$ cat config.mk
export PLATFORM = asap7
export DESIGN_NAME = id_decode_ctrl
export DESIGN_NICKNAME = d
export VERILOG_FILES = /design/src/rtl/cpu_pkg.sv /design/src/rtl/hazard_unit.sv /design/src/rtl/id_decode_ctrl.sv
export SDC_FILE = /design/constraint.sdc
export NUM_CORES = 1
export LEC_CHECK = 0
export CAP_MARGIN = 20
export CORE_UTILIZATION = 35
export CORNER = WC
export DETAILED_ROUTE_END_ITERATION = 10
export DONT_BUFFER_PORTS = 1
export HOLD_SLACK_MARGIN = 3.0
export PLACE_DENSITY = 0.59
export SYNTH_ARGS = -nofsm -noshare
export SYNTH_HDL_FRONTEND = slang
export SYNTH_SLANG_ARGS = --single-unit
$ cat constraint.sdc
# times in ps, capacitances in fF
create_clock -name clk -period 460 [get_ports clk]
set_input_delay 23 -clock clk [delete_from_list [all_inputs] [get_ports clk]]
set_output_delay 23 -clock clk [all_outputs]
set_load 1 [all_outputs]
$ cat src/rtl/cpu_pkg.sv
// Shared decode definitions: opcodes, controller state encoding and opcode-class helpers.
package cpu_pkg;

  localparam logic [3:0] OP_NOP = 4'h0;
  localparam logic [3:0] OP_LW  = 4'h8;
  localparam logic [3:0] OP_SW  = 4'h9;
  localparam logic [3:0] OP_BEQ = 4'hA;
  localparam logic [3:0] OP_BNE = 4'hB;
  localparam logic [3:0] OP_JMP = 4'hC;

  typedef enum logic [0:0] {
    ST_RUN   = 1'b0,
    ST_FLUSH = 1'b1
  } state_t;

  function automatic logic [7:0] sext4to8(input logic [3:0] v);
    return {{4{v[3]}}, v};
  endfunction

  // Anything outside the named opcodes is an ALU op that writes W.
  function automatic logic is_alu(input logic [3:0] op);
    case (op)
      OP_NOP, OP_LW, OP_SW, OP_BEQ, OP_BNE, OP_JMP: return 1'b0;
      default:                                      return 1'b1;
    endcase
  endfunction

  function automatic logic reads_ab(input logic [3:0] op);
    return (op != OP_NOP) && (op != OP_JMP);
  endfunction

endpackage

$ cat src/rtl/hazard_unit.sv
// Combinational load-use and branch-operand hazard detection against the ID/EX slot.
// With DECODE_FWD_EN defined, ALU-producer branch hazards become forward selects instead of stalls.
module hazard_unit
  import cpu_pkg::*;
(
  input  logic [3:0] opcode,
  input  logic [3:0] a_addr,
  input  logic [3:0] b_addr,
  input  logic       ex_valid,
  input  logic [3:0] ex_opcode,
  input  logic [3:0] ex_w_addr,
`ifdef DECODE_FWD_EN
  output logic       fwd_a,
  output logic       fwd_b,
`endif
  output logic       stall
);

  logic src_match;
  logic load_use;
  logic branch_haz;

  always_comb begin
    src_match  = (ex_w_addr == a_addr) || (ex_w_addr == b_addr);
    load_use   = ex_valid && (ex_opcode == OP_LW) && reads_ab(opcode) && src_match;
    branch_haz = ((opcode == OP_BEQ) || (opcode == OP_BNE)) && ex_valid &&
                 is_alu(ex_opcode) && src_match;
`ifdef DECODE_FWD_EN
    fwd_a = branch_haz && (ex_w_addr == a_addr);
    fwd_b = branch_haz && (ex_w_addr == b_addr);
    stall = load_use;
`else
    stall = load_use || branch_haz;
`endif
  end

endmodule

$ cat src/rtl/id_decode_ctrl.sv
// Decode-stage controller: branch/jump resolution, fetch redirect, hazard stalls and the ID/EX register.
// Optional DECODE_FWD_EN: branch operands are forwarded from ex_fwd_data instead of stalling.
module id_decode_ctrl
  import cpu_pkg::*;
#(
  parameter int FLUSH_CYCLES = 1,
  parameter int DATA_W       = 8
) (
  input  logic              clk,
  input  logic              reset,
  input  logic [3:0]        opcode,
  input  logic [3:0]        A_reg_address,
  input  logic [3:0]        B_reg_address,
  input  logic [3:0]        W_reg_address,
  input  logic [3:0]        Sign,
  input  logic [7:0]        pc_to_im,
  input  logic [7:0]        next_pc_address,
  input  logic [DATA_W-1:0] rd_a_data,
  input  logic [DATA_W-1:0] rd_b_data,
  input  logic [DATA_W-1:0] ex_fwd_data,
  output logic              select_line,
  output logic [7:0]        new_address,
  output logic              pc_select,
  output logic              ex_valid,
  output logic [3:0]        ex_opcode,
  output logic [3:0]        ex_w_addr,
  output logic [3:0]        ex_sign,
  output logic [DATA_W-1:0] ex_a_data,
  output logic [DATA_W-1:0] ex_b_data,
  output logic [7:0]        ex_pc
);

  state_t            state;
  logic [1:0]        flush_cnt;
  logic              hz_stall;
  logic              stall;
  logic              taken;
  logic              cond;
  logic              in_run;
  logic [7:0]        target;
  logic [DATA_W-1:0] a_op;
  logic [DATA_W-1:0] b_op;

`ifdef DECODE_FWD_EN
  logic fwd_a;
  logic fwd_b;
`endif

  hazard_unit u_hazard (
    .opcode    (opcode),
    .a_addr    (A_reg_address),
    .b_addr    (B_reg_address),
    .ex_valid  (ex_valid),
    .ex_opcode (ex_opcode),
    .ex_w_addr (ex_w_addr),
`ifdef DECODE_FWD_EN
    .fwd_a     (fwd_a),
    .fwd_b     (fwd_b),
`endif
    .stall     (hz_stall)
  );

`ifdef DECODE_FWD_EN
  assign a_op = fwd_a ? ex_fwd_data : rd_a_data;
  assign b_op = fwd_b ? ex_fwd_data : rd_b_data;
`else
  logic [DATA_W-1:0] unused_fwd;
  assign unused_fwd = ex_fwd_data;
  assign a_op       = rd_a_data;
  assign b_op       = rd_b_data;
`endif

  always_comb begin
    case (opcode)
      OP_BEQ:  cond = (a_op == b_op);
      OP_BNE:  cond = (a_op != b_op);
      OP_JMP:  cond = 1'b1;
      default: cond = 1'b0;
    endcase
    if (opcode == OP_JMP) begin
      target = {A_reg_address, B_reg_address};
    end else begin
      target = next_pc_address + (sext4to8(Sign) << 1);
    end
    in_run = (state == ST_RUN);
    stall  = in_run && hz_stall;
    taken  = in_run && !hz_stall && cond;
    // Redirect outputs are forced to their idle values while reset is held.
    select_line = taken && !reset;
    new_address = (taken && !reset) ? target : 8'h00;
    pc_select   = !stall || reset;
  end

  always_ff @(posedge clk or posedge reset) begin
    if (reset) begin
      state     <= ST_RUN;
      flush_cnt <= 2'd0;
    end else if (state == ST_RUN) begin
      if (taken) begin
        state     <= ST_FLUSH;
        flush_cnt <= 2'(FLUSH_CYCLES - 1);
      end else begin
        state     <= ST_RUN;
        flush_cnt <= 2'd0;
      end
    end else if (flush_cnt == 2'd0) begin
      state     <= ST_RUN;
      flush_cnt <= 2'd0;
    end else begin
      state     <= ST_FLUSH;
      flush_cnt <= flush_cnt - 2'd1;
    end
  end

  always_ff @(posedge clk or posedge reset) begin
    if (reset) begin
      ex_valid  <= 1'b0;
      ex_opcode <= OP_NOP;
      ex_w_addr <= 4'h0;
      ex_sign   <= 4'h0;
      ex_a_data <= '0;
      ex_b_data <= '0;
      ex_pc     <= 8'h00;
    end else if (!in_run || stall || taken) begin
      // Flushed instructions, stalls and the redirecting branch itself all become bubbles.
      ex_valid  <= 1'b0;
      ex_opcode <= OP_NOP;
      ex_w_addr <= 4'h0;
      ex_sign   <= 4'h0;
      ex_a_data <= '0;
      ex_b_data <= '0;
      ex_pc     <= 8'h00;
    end else begin
      ex_valid  <= (opcode != OP_NOP);
      ex_opcode <= opcode;
      ex_w_addr <= W_reg_address;
      ex_sign   <= Sign;
      ex_a_data <= a_op;
      ex_b_data <= b_op;
      ex_pc     <= pc_to_im;
    end
  end

endmodule

=== Yosys cells after proc, flatten, opt, wreduce, memory -nomap -nowiden ===
Index checks and enable logic that the tools add are counted.

* Add/subtract/negate cells: 2
* Eq/ne operators: 13
* Muxes and demuxes: 16
* Bitwise logic cells: 1
* Reductions and logical operators: 24

{| class="wikitable"
|+ Operator list
! cell !! count
|-
| 2-to-1 mux 8 bit || 5
|-
| == test 4 bit (second input constant) || 8
|-
| 2-to-1 mux 4 bit || 3
|-
| logical AND 1 bit || 11
|-
| adder 8 bit || 1
|-
| == test 4 bit || 2
|-
| == test 8 bit || 1
|-
| != test 8 bit || 1
|-
| logical OR 1 bit || 6
|-
| OR reduction 6 bit || 1
|-
| 2-to-1 mux 1 bit || 5
|-
| logical NOT 4 bit || 1
|-
| 2-to-1 mux 2 bit || 2
|-
| != test 4 bit (second input constant) || 1
|-
| nonzero test 4 bit || 1
|-
| logical NOT 1 bit || 3
|-
| one-hot mux 1 bit (3 select lines) || 1
|-
| logical NOT 2 bit || 1
|-
| subtractor 2 x 1 -> 2 bit (second input constant) || 1
|-
| NOT 1 bit || 1
|}

* Bits in registers: 40

=== Longest topological paths before layout ===
Gate-level depths: netlist of run 1.

* Depth after elaboration: 11
* Depth in mapped cells: 9

=== Modules after synthesis ===
Synthesis of run 1 repeated with hierarchy kept, for this count alone.

* Cell total of the unflattened synthesis: 222
* Area total of the unflattened synthesis: 32.018 um2

{| class="wikitable"
|+ By module, submodules not included
! module !! times used !! cells each !! area each (um2)
|-
| id_decode_ctrl || 1 || 201 || 29.510
|-
| hazard_unit || 1 || 21 || 2.508
|}

=== Worst setup path after synthesis of run 1 ===
OpenSTA, ideal clock, no wires.

* Kind: input port to output port
* From: input port reset
* To: output port new_address[1]
* Data arrival time: 419.8 ps
* Setup slack: 17.2 ps
* Stages: 5
* Path buffers: 1
* Cells stage by stage: INVx1 > NAND2x1 > AOI211x1 > OA211x2 > BUFx6f

* Word-level cells in the longest chain between the ends: 3

{| class="wikitable"
|+ Ends and longest elaborated chain
! item !! RTL line !! text
|-
| start: declaration || id_decode_ctrl.sv:10 || <nowiki>input logic reset,</nowiki>
|-
| logical NOT 1 bit (no source line) || n/a ||
|-
| logical AND 1 bit || n/a ||
|-
| named net select_line || id_decode_ctrl.sv:21 || <nowiki>output logic select_line,</nowiki>
|-
| 2-to-1 mux 8 bit || id_decode_ctrl.sv:90 || <nowiki>new_address = (taken && !reset) ? target : 8'h00;</nowiki>
|-
| end: declaration || id_decode_ctrl.sv:22 || <nowiki>output logic [7:0] new_address,</nowiki>
|}

The timed path passes the listed nets, and every way through them passes these cells.

=== Worst setup path after layout of run 1 ===
* From: register ex_w_addr[3]
* To: output port new_address[5]

* Word-level cells in the longest chain between the ends: 9

{| class="wikitable"
|+ Ends and longest elaborated chain
! item !! RTL line !! text
|-
| start: declaration || id_decode_ctrl.sv:26 || <nowiki>output logic [3:0] ex_w_addr,</nowiki>
|-
| start signal: assignment || id_decode_ctrl.sv:136 || <nowiki>ex_w_addr <= W_reg_address;</nowiki>
|-
| == test 4 bit || hazard_unit.sv:24 || <nowiki>src_match = (ex_w_addr == a_addr) || (ex_w_addr == b_addr);</nowiki>
|-
| logical OR 1 bit * || hazard_unit.sv:24 ||
|-
| logical AND 1 bit, on equally long branches || hazard_unit.sv:25, hazard_unit.sv:27 ||
|-
| logical OR 1 bit * || hazard_unit.sv:33 || <nowiki>stall = load_use || branch_haz;</nowiki>
|-
| logical NOT 1 bit * || id_decode_ctrl.sv:87 || <nowiki>taken = in_run && !hz_stall && cond;</nowiki>
|-
| logical AND 1 bit * (2 in a row) || id_decode_ctrl.sv:87 ||
|-
| logical AND 1 bit * || id_decode_ctrl.sv:90 ||
|-
| 2-to-1 mux 8 bit * || id_decode_ctrl.sv:90 ||
|}

Mark *: on every way between the ends. The rest lies on a longest branch, timed or not.

==> results.sh, run 1 <==
export IMPL_min_period_ps=497.6
export IMPL_setup_violations=9
export IMPL_vias_per_cell=5.438
export IMPL_num_fill_cells=487
export IMPL_die_area_um2=136.8
export IMPL_routabilityCongestion=0.5411
export IMPL_track_usage_pct=6.996
export IMPL_core_area_um2=91.34
export IMPL_worst_r2r_cell_count=7
export IMPL_max_stage_delay_ps=122
export IMPL_grt_ovfl_total=0
export IMPL_start_kind="flip-flop"
export IMPL_post_dp_cell_area_um2=35.71
export IMPL_top_layer="M5"
export IMPL_vias=2447
export IMPL_ys_async_sr_fraction_pct=100.0
export IMPL_max_cap_violations=0
export IMPL_p_int_mw=0.1172
export IMPL_crit_family="compound AO/OA/AOI/OAI gates"
export IMPL_power_leakage_nw=414.1
export IMPL_synthTopCellsByCount="INVx1 (47), AND2x2 (44), DFFASRHQNx1 (40), XOR2x2 (15), NAND2x1 (7)"
export IMPL_path_buf_inv=1
export IMPL_dr_wl_m4_um=75
export IMPL_clk_latency_ps=80
export IMPL_yosys_warnings=1
export IMPL_tritoncts="built"
export IMPL_initial_core_util_pct=36.03
export IMPL_finalWirelength_um=778
export IMPL_cts_resized=0
export IMPL_vdd_drop_max_uv=1149
export IMPL_synthFlopType="DFFASRHQNx1"
export IMPL_path_class="flip-flop to output pin"
export IMPL_io_buffers=0
export IMPL_setup_slack_ps=-37.62
export IMPL_dp_hpwl_um=527.7
export IMPL_cts_root_buffer="BUFx2"
export IMPL_slew_viol_final=0
export IMPL_n_antenna_cell=0
export IMPL_hold_viol=0
export IMPL_synthTopCellsByArea="DFFASRHQNx1 (46%), AND2x2 (12%), XOR2x2 (7.3%)"
export IMPL_wire_per_inst_um=1.729
export IMPL_finalClockSkew_ps=7.860
export IMPL_grt_pass1_wl_um=1196
export IMPL_drive_above_1_share_pct=54.21
export IMPL_cellPowerDensity_nw_per_um2=3788
export IMPL_switching_share_pct=30.42
export IMPL_cts_made_buffers=5
export IMPL_critPathRequiredTime_ps=437
export IMPL_power_frac_comb_pct=31.4
export IMPL_power_switching_mw=0.05139
export IMPL_crit_fanout=9
export IMPL_slew_headroom_pct=40.18
export IMPL_wl_m2_um=241
export IMPL_power_mw=0.1690
export IMPL_tightest_slew_ps=191.4
export IMPL_arrival_ps=475
export IMPL_fmax_mhz=2010
export IMPL_ys_seq_area_share_pct=46.08
export IMPL_grt_max_degree=33
export IMPL_synth_cell_type_count=30
export IMPL_drtAntennaViolNets=0
export IMPL_pwr_share_clk_pct=25.4
export IMPL_path_cells="XOR2x2 > AND4x1 > OA21x2 > AOI211x1 > BUFx6f > OA211x2"
export IMPL_synth_area_per_cell_um2=0.1437
export IMPL_synth_area_um2=32.91
export IMPL_cts_max_level=2
export IMPL_drtIter0Drc=68
export IMPL_fin_area_um2=44.60
export IMPL_cts_sinks=40
export IMPL_grt_pass1_vias=2554
export IMPL_crit_path_end_kind="output pin"
export IMPL_pwr_share_seq_pct=43.2
export IMPL_row_count=35
export IMPL_firstDrtPassIters=3
export IMPL_rsz0062_at_grt="true"
export IMPL_path_depth=6
export IMPL_layout_nets=443
export IMPL_period_share_pct=108.2
export IMPL_violations="setup timing"
export IMPL_synth_top_cell_area_share_pct=46.08
export IMPL_fin_hold_ws_ps=7.653
export IMPL_ys_ff_latch=40
export IMPL_yosys_area_top_type="DFFASRHQNx1"
export IMPL_fin_setup_tns_ps=-226.5
export IMPL_area_growth_pct=35.53
export IMPL_ioPinCount=109
export IMPL_drcViolationCount=0
export IMPL_fp_dieH_um=11.70
export IMPL_crit_slowest_cell="DFFASRHQNx1"
export IMPL_min_path_type="primary input to async pin"
export IMPL_netlist_instances=229
export IMPL_synth_most_common_cell="INVx1"
export IMPL_dr_wl_m3_um=385
export IMPL_path_clk_slew_ps=56
export IMPL_cts_buffer_depth=2
export IMPL_status="complete, but fails checks"
export IMPL_die_w_um=11.70
## power groups by stage
stage | clock network (mW) | logic, mW | registers, mW
floorplan | 0 | 0.0377 | 0.0745
CTS | 0.0438 | 0.0519 | 0.0730
detailed placement | 0 | 0.0398 | 0.0749
global placement | 0 | 0.0395 | 0.0748
global route | 0.0458 | 0.0562 | 0.0735
finish | 0.0430 | 0.0530 | 0.0730
## layout by cell type (no fill, tap or decap)
| master | instances |
|---|---|
| INVx4 | 1 |
| OA21x2 | 2 |
| AND3x1 | 6 |
| AND3x2 | 1 |
| OA211x2 | 5 |
| NAND2x1 | 7 |
| OAI21x1 | 5 |
| AND4x2 | 1 |
| AOI21x1 | 1 |
| AO21x1 | 5 |
| OR4x1 | 6 |
| INVx2 | 1 |
| AO32x1 | 1 |
| FAx1 | 1 |
| XOR2x1 | 3 |
| XNOR2x2 | 6 |
| AND2x2 | 44 |
| BUFx2 | 120 |
| BUFx10 | 1 |
| AND4x1 | 5 |
| TIEHIx1 | 40 |
| OR2x2 | 3 |
| MAJx2 | 2 |
| OR3x1 | 5 |
| NOR2x1 | 2 |
| XOR2x2 | 15 |
| AO31x2 | 2 |
| BUFx6f | 2 |
| AOI211x1 | 1 |
| DFFASRHQNx1 | 40 |
| INVx1 | 46 |
## flip-flops by register name, summed over array words and instances, names as in the netlist
name / flops
ex_pc: 8
ex_w_addr: 4
state: 1
ex_a_data: 8
flush_cnt: 2
ex_sign: 4
ex_valid: 1
ex_b_data: 8
ex_opcode: 4
## path summary, 6_finish.rpt
kind,start,end,slack (ps)
worst max register to register,ex_w_addr[3]$_DFF_PP0_,ex_b_data[6]$_DFF_PP0_,16
max in group asynchronous,reset,ex_sign[3]$_DFF_PP0_,364
worst min register to register,flush_cnt[0]$_DFF_PP0_,flush_cnt[0]$_DFF_PP0_,98
worst min-delay path,reset,ex_a_data[1]$_DFF_PP0_,8
worst max-delay path,ex_w_addr[3]$_DFF_PP0_,new_address[5],-38
min in group clk,opcode[0],state$_DFF_PP0_,11
## layer usage
metal  global-route usage [%]  up-vias
M1                          -      950
M2                      12.75     1273
M3                      14.94      152
M4                      3.145       72
M5                      3.408        0
M6                          0        0
M7                          0        -
## cells by family after synthesis
logic type / after synthesis / share of synthesized area [%]
AOI/OAI and AO/OA: 22 / 8.152
xor gates and xnor gates: 24 / 11.83
and+or+nand+nor: 80 / 21.89
other: 1 / 0.1329
buffers and inverters: 59 / 10.50
DFF: 40 / 46.08
adders and majority gates: 3 / 1.418
## worst min-delay path: cells and delay by family
family | cells | cell delay (ps)
buffers and inverters | 4 | 119
## per-stage QoR
stage          util (%)  setup WS [ps]  instances
6_report          48.83         -37.62        450
3_5_place_dp      39.09          25.46        331
4_1_cts           48.03         -41.55        440
2_1_floorplan         -          17.20        268
5_1_grt           48.83         -58.19        450
3_3_place_gp      39.09          29.14        331
## layout make-up
cell class	count	area (um2)	area share [%]
Clock buffer	6	0.5686	1.275
Inverter	47	2.070	4.642
Clock inverter	1	0.08748	0.1961
Multi-Input combinational cell	129	14.24	31.94
Tap cell	70	2.041	4.577
Tie cell	40	1.750	3.923
Timing Repair Buffer	117	8.675	19.45
Sequential cell	40	15.16	34.00
## repair_timing
| action | CTS | global route |
|---|---|---|
| cloned | 0 | 0 |
| hold buffers | 101 | 10 |
| endpoints found under the setup margin | 9 | 9 |
| hold endpoints to repair | 50 | 8 |
| setup buffers | 1 | 0 |
Power figures use the tool's default switching activity.
==> inputs of run 2 (changes only) <==
--- a/config.mk
+++ b/config.mk
@@ -12,6 +12,7 @@
 export DONT_BUFFER_PORTS = 1
 export HOLD_SLACK_MARGIN = 3.0
 export PLACE_DENSITY = 0.59
+export SETUP_SLACK_MARGIN = 10.0
 export SYNTH_ARGS = -nofsm -noshare
 export SYNTH_HDL_FRONTEND = slang
 export SYNTH_SLANG_ARGS = --single-unit
==> results.sh, run 2 (same netlist as run 1, synthesis figures left out) <==
export IMPL_die_area_um2=136.8
export IMPL_endpoint="new_address[5]"
export IMPL_fp_dieH_um=11.70
export IMPL_grt_max_degree=33
export IMPL_power_frac_comb_pct=31.6
export IMPL_grt_ovfl_total=0
export IMPL_layout_nets=444
export IMPL_switching_share_pct=30.41
export IMPL_die_w_um=11.70
export IMPL_slew_headroom_pct=39.85
export IMPL_status="complete, but fails checks"
export IMPL_grt_pass1_wl_um=1196
export IMPL_crit_fanout=9
export IMPL_tightest_slew_ps=192.5
export IMPL_power_mw=0.1697
export IMPL_r2r_start="ex_w_addr[3]$_DFF_PP0_"
export IMPL_n_antenna_cell=0
export IMPL_cts_made_buffers=5
export IMPL_cts_max_level=2
export IMPL_largestRegisters="ex_a_data (8), ex_b_data (8), ex_pc (8)"
export IMPL_routabilityCongestion=0.5411
export IMPL_setup_slack_ps=-37.46
export IMPL_start_kind="flip-flop"
export IMPL_max_cap_violations=0
export IMPL_grt_pass1_vias=2554
export IMPL_violations="setup timing"
export IMPL_worst_r2r_cell_count=7
export IMPL_fmax_mhz=2010
export IMPL_startpoint="ex_w_addr[3]$_DFF_PP0_"
export IMPL_drive_above_1_share_pct=54.33
export IMPL_power_leakage_nw=416.8
export IMPL_initial_core_util_pct=36.03
export IMPL_slew_viol_final=0
export IMPL_crit_path_end_kind="output pin"
export IMPL_mostFrequentLayoutCells="BUFx2 (120), INVx1 (46), AND2x2 (44), DFFASRHQNx1 (40), TIEHIx1 (40)"
export IMPL_hold_viol=0
export IMPL_mostFrequentLayoutCell="BUFx2"
export IMPL_cts_root_buffer="BUFx2"
export IMPL_wire_per_inst_um=1.727
export IMPL_io_buffers=0
export IMPL_cts_buffer_depth=2
export IMPL_pwr_share_clk_pct=25.4
export IMPL_ioPinCount=109
export IMPL_cellPowerDensity_nw_per_um2=3792
export IMPL_vias=2464
export IMPL_arrival_ps=474
export IMPL_core_area_um2=91.34
export IMPL_cts_sinks=40
export IMPL_drtIter0Drc=69
export IMPL_finalClockSkew_ps=7.712
export IMPL_rsz0062_at_grt="true"
export IMPL_worstReg2RegEnd="ex_b_data[6]$_DFF_PP0_"
export IMPL_clk_latency_ps=80
export IMPL_min_period_ps=497.5
export IMPL_firstDrtPassIters=3
export IMPL_path_clk_slew_ps=56
export IMPL_p_int_mw=0.1177
export IMPL_min_path_type="primary input to async pin"
export IMPL_num_fill_cells=487
export IMPL_area_growth_pct=35.98
export IMPL_finalWirelength_um=779
export IMPL_row_count=35
export IMPL_area_sequential_um2=15.16
export IMPL_path_class="flip-flop to output pin"
export IMPL_tritoncts="built"
export IMPL_worst_r2r_setup_slack_ps=23
export IMPL_period_share_pct=108.1
export IMPL_place_ws_ps=25.46
export IMPL_drtAntennaViolNets=0
export IMPL_dp_hpwl_um=527.7
export IMPL_track_usage_pct=6.996
export IMPL_multi_input_area_um2=14.24
export IMPL_vias_per_cell=5.463
export IMPL_critPathRequiredTime_ps=437
export IMPL_pwr_share_seq_pct=43.0
export IMPL_drcViolationCount=0
export IMPL_setup_violations=9
export IMPL_vdd_drop_max_uv=1150
export IMPL_power_switching_mw=0.05159
run 2: cell types whose count changed in the layout (fill, tap and decap cells not counted):
| cell | change |
|---|---|
| BUFx10 | +1 |
| BUFx3 | +1 |
| BUFx6f | -1 |
run 2: worst min path at each step:
stage	startpoint	endpoint	slack, ps	cells past startpoint
floorplan	rd_a_data[0]	ex_a_data[0]$_DFF_PP0_	32	1
global placement	reset	ex_pc[4]$_DFF_PP0_	23	1
detailed placement	reset	ex_pc[4]$_DFF_PP0_	23	1
CTS	opcode[1]	ex_opcode[1]$_DFF_PP0_	-33	2
global route	W_reg_address[2]	ex_w_addr[2]$_DFF_PP0_	7	4
finish	reset	ex_a_data[1]$_DFF_PP0_	8	4
run 2: timing repair:
action | CTS | global route
resized for setup | 0 | 2
endpoints found under the setup margin | 9 | 40
setup buffers | 1 | 1
hold buffers | 101 | 10
hold endpoints to repair | 50 | 8
run 2: cell type report:
type                            count  share of cell area (%)
Sequential cell                    40                   33.89
Timing Repair Buffer              118                   19.71
Tap cell                           70                   4.562
Tie cell                           40                   3.910
Clock inverter                      1                  0.1955
Inverter                           47                   4.627
Multi-Input combinational cell    129                   31.83
Clock buffer                        6                   1.271
run 2: power by group through the flow:
stage | logic [mW] | clock network, mW | registers [mW]
after detailed placement | 0.0398 | 0 | 0.0749
after CTS | 0.0519 | 0.0438 | 0.0730
after global routing | 0.0568 | 0.0458 | 0.0735
final | 0.0536 | 0.0431 | 0.0729
after floorplan | 0.0377 | 0 | 0.0745
after global placement | 0.0395 | 0 | 0.0748
run 2: stage by stage:
stage | std cells | setup TNS, ps | cell area [um2] | utilization (%) | hold slack (ps)
5_1_grt | 451 | -404.3 | 44.75 | 48.99 | 6.607
2_1_floorplan | 268 | 0 | 34.61 | - | 31.75
4_1_cts | 440 | -258.6 | 43.87 | 48.03 | -33.45
3_5_place_dp | 331 | 0 | 35.71 | 39.09 | 23.42
3_3_place_gp | 331 | 0 | 35.71 | 39.09 | 23.18
6_report | 451 | -224.7 | 44.75 | 48.99 | 7.504
run 2: worst max-delay path: stages (launching register included):
cell         delay [ps]
DFFASRHQNx1         122
XOR2x2               60
AND4x1               44
OA21x2               40
AOI211x1             32
BUFx6f               39
OA211x2              58
run 2: per-layer routing:
| metal | GRT usage, % | wire length (um) | vias to the layer above |
|---|---|---|---|
| M3 | 14.94 | 386 | 155 |
| M6 | 0 | 0 | 0 |
| M7 | 0 | 0 | - |
| M2 | 12.75 | 238 | 1285 |
| M4 | 3.145 | 78 | 72 |
| M5 | 3.408 | 75 | 0 |
| M1 | - | - | 952 |
==> inputs of run 3 (changes only) <==
==> constraint.sdc (replaced) <==
# times in ps, capacitances in fF
create_clock -name clk -period 590 [get_ports clk]
set_input_delay 29.5 -clock clk [delete_from_list [all_inputs] [get_ports clk]]
set_output_delay 29.5 -clock clk [all_outputs]
set_load 1 [all_outputs]
==> results.sh, run 3 (same netlist as run 1, synthesis figures left out) <==
export IMPL_layout_nets=440
export IMPL_grt_pass1_vias=2459
export IMPL_worst_r2r_cell_count=8
export IMPL_cts_sinks=40
export IMPL_min_path_type="primary input to async pin"
export IMPL_vdd_drop_max_uv=942.1
export IMPL_power_mw=0.1318
export IMPL_mostFrequentLayoutCell="BUFx2"
export IMPL_drtIter0Drc=14
export IMPL_dr_wl_m4_um=76
export IMPL_die_w_um=11.70
export IMPL_clk_latency_ps=83
export IMPL_path_clk_slew_ps=67
export IMPL_period_share_pct=93.37
export IMPL_setup_violations=0
export IMPL_path_class="flip-flop to output pin"
export IMPL_io_buffers=0
export IMPL_drcViolationCount=0
export IMPL_worst_r2r_setup_slack_ps=76
export IMPL_fmax_mhz=1815
export IMPL_hold_viol=0
export IMPL_largestRegisters="ex_a_data (8), ex_b_data (8), ex_pc (8)"
export IMPL_utilization_pct=48.46
export IMPL_place_ws_ps=111.2
export IMPL_drtAntennaViolNets=0
export IMPL_core_area_um2=91.34
export IMPL_dp_hpwl_um=528
export IMPL_routabilityCongestion=0.5433
export IMPL_cellPowerDensity_nw_per_um2=2977
export IMPL_grt_ovfl_total=0
export IMPL_rsz0062_at_grt="false"
export IMPL_cts_setup_buffers=0
export IMPL_cts_max_level=2
export IMPL_grt_pass1_wl_um=1142
export IMPL_slew_viol_final=0
export IMPL_dp_cells=329
export IMPL_cts_made_buffers=5
export IMPL_final_cells=448
export IMPL_slew_headroom_pct=39.48
export IMPL_track_usage_pct=6.672
export IMPL_vias=2421
export IMPL_drive_above_1_share_pct=53.97
export IMPL_fp_dieH_um=11.70
export IMPL_grt_max_degree=33
export IMPL_wl_m2_um=235
export IMPL_power_leakage_nw=406.8
export IMPL_vias_per_cell=5.404
export IMPL_cts_root_buffer="BUFx2"
export IMPL_initial_core_util_pct=36.03
export IMPL_critPathRequiredTime_ps=561
export IMPL_mostFrequentLayoutCells="BUFx2 (118), INVx1 (46), AND2x2 (44), DFFASRHQNx1 (40), TIEHIx1 (40)"
export IMPL_max_cap_violations=0
export IMPL_tightest_slew_ps=193.7
export IMPL_die_area_um2=136.8
export IMPL_setup_slack_ps=39.11
export IMPL_finalClockSkew_ps=10.51
export IMPL_wire_per_inst_um=1.656
export IMPL_row_count=35
export IMPL_min_period_ps=550.9
export IMPL_crit_path_end_kind="output pin"
export IMPL_dr_wl_m3_um=361
export IMPL_worstReg2RegEnd="ex_w_addr[0]$_DFF_PP0_"
export IMPL_area_growth_pct=34.52
export IMPL_ioPinCount=109
export IMPL_r2r_start="ex_w_addr[3]$_DFF_PP0_"
export IMPL_firstDrtPassIters=3
export IMPL_n_antenna_cell=0
export IMPL_cts_buffer_depth=2
export IMPL_tritoncts="built"
export IMPL_crit_fanout=9
export IMPL_startpoint="ex_w_addr[3]$_DFF_PP0_"
export IMPL_finalWirelength_um=742
export IMPL_start_kind="flip-flop"
export IMPL_arrival_ps=521
export IMPL_endpoint="new_address[5]"
export IMPL_status="complete, no violations"
export IMPL_fin_setup_tns_ps=0
run 3: metrics by stage:
step / hold WS, ps / area (um2)
after floorplan: 38.25 / 34.61
after global placement: 28.49 / 35.53
after detailed placement: 28.62 / 35.53
after CTS: -10.71 / 43.54
after global routing: 3.436 / 44.26
final: 4.800 / 44.26
run 3: layout make-up:
| class | count | area (um2) |
|---|---|---|
| clock buffers | 5 | 0.3645 |
| clock inverters | 3 | 0.2770 |
| fillers | 486 | 47.08 |
| inverters | 47 | 2.070 |
| multi-input cells | 129 | 14.24 |
| flip-flops and latches | 40 | 15.16 |
| well taps | 70 | 2.041 |
| tie cells | 40 | 1.750 |
| repair buffers | 114 | 8.354 |
run 3: how the worst min path moves through the flow:
stage	startpoint	end
after global routing	reset	ex_a_data[1]$_DFF_PP0_
final	reset	ex_a_data[1]$_DFF_PP0_
after CTS	rd_b_data[2]	ex_b_data[2]$_DFF_PP0_
after global placement	reset	ex_a_data[1]$_DFF_PP0_
after detailed placement	reset	ex_a_data[1]$_DFF_PP0_
after floorplan	rd_a_data[0]	ex_a_data[0]$_DFF_PP0_
run 3: metal layers:
layer / vias up / share of wire [%] / global-route usage (%)
M7: - / 0 / 0
M6: 0 / 0 / 0
M5: 0 / 9.2 / 3.104
M4: 69 / 10 / 3.175
M3: 159 / 49 / 14.15
M2: 1248 / 32 / 12.23
M1: 945 / - / -
run 3: power breakdown:
group / switching, mW / total (mW) / internal, mW
Combinational: 0.0174 / 0.0429 / 0.0251
Sequential: 0.00239 / 0.0569 / 0.0544
Clock: 0.0227 / 0.0320 / 0.00927
Total: 0.0426 / 0.132 / 0.0888
run 3: critical path, stage by stage (launching register included):
cell	delay [ps]
DFFASRHQNx1	124
XOR2x2	60
AND4x1	45
OA21x2	41
AOI211x1	72
OA211x2	96
run 3: what timing repair did:
item                                   4_1_cts  5_1_grt
endpoints found under the hold margin       49       10
gates resized for setup                      0        0
hold buffers                               101       10
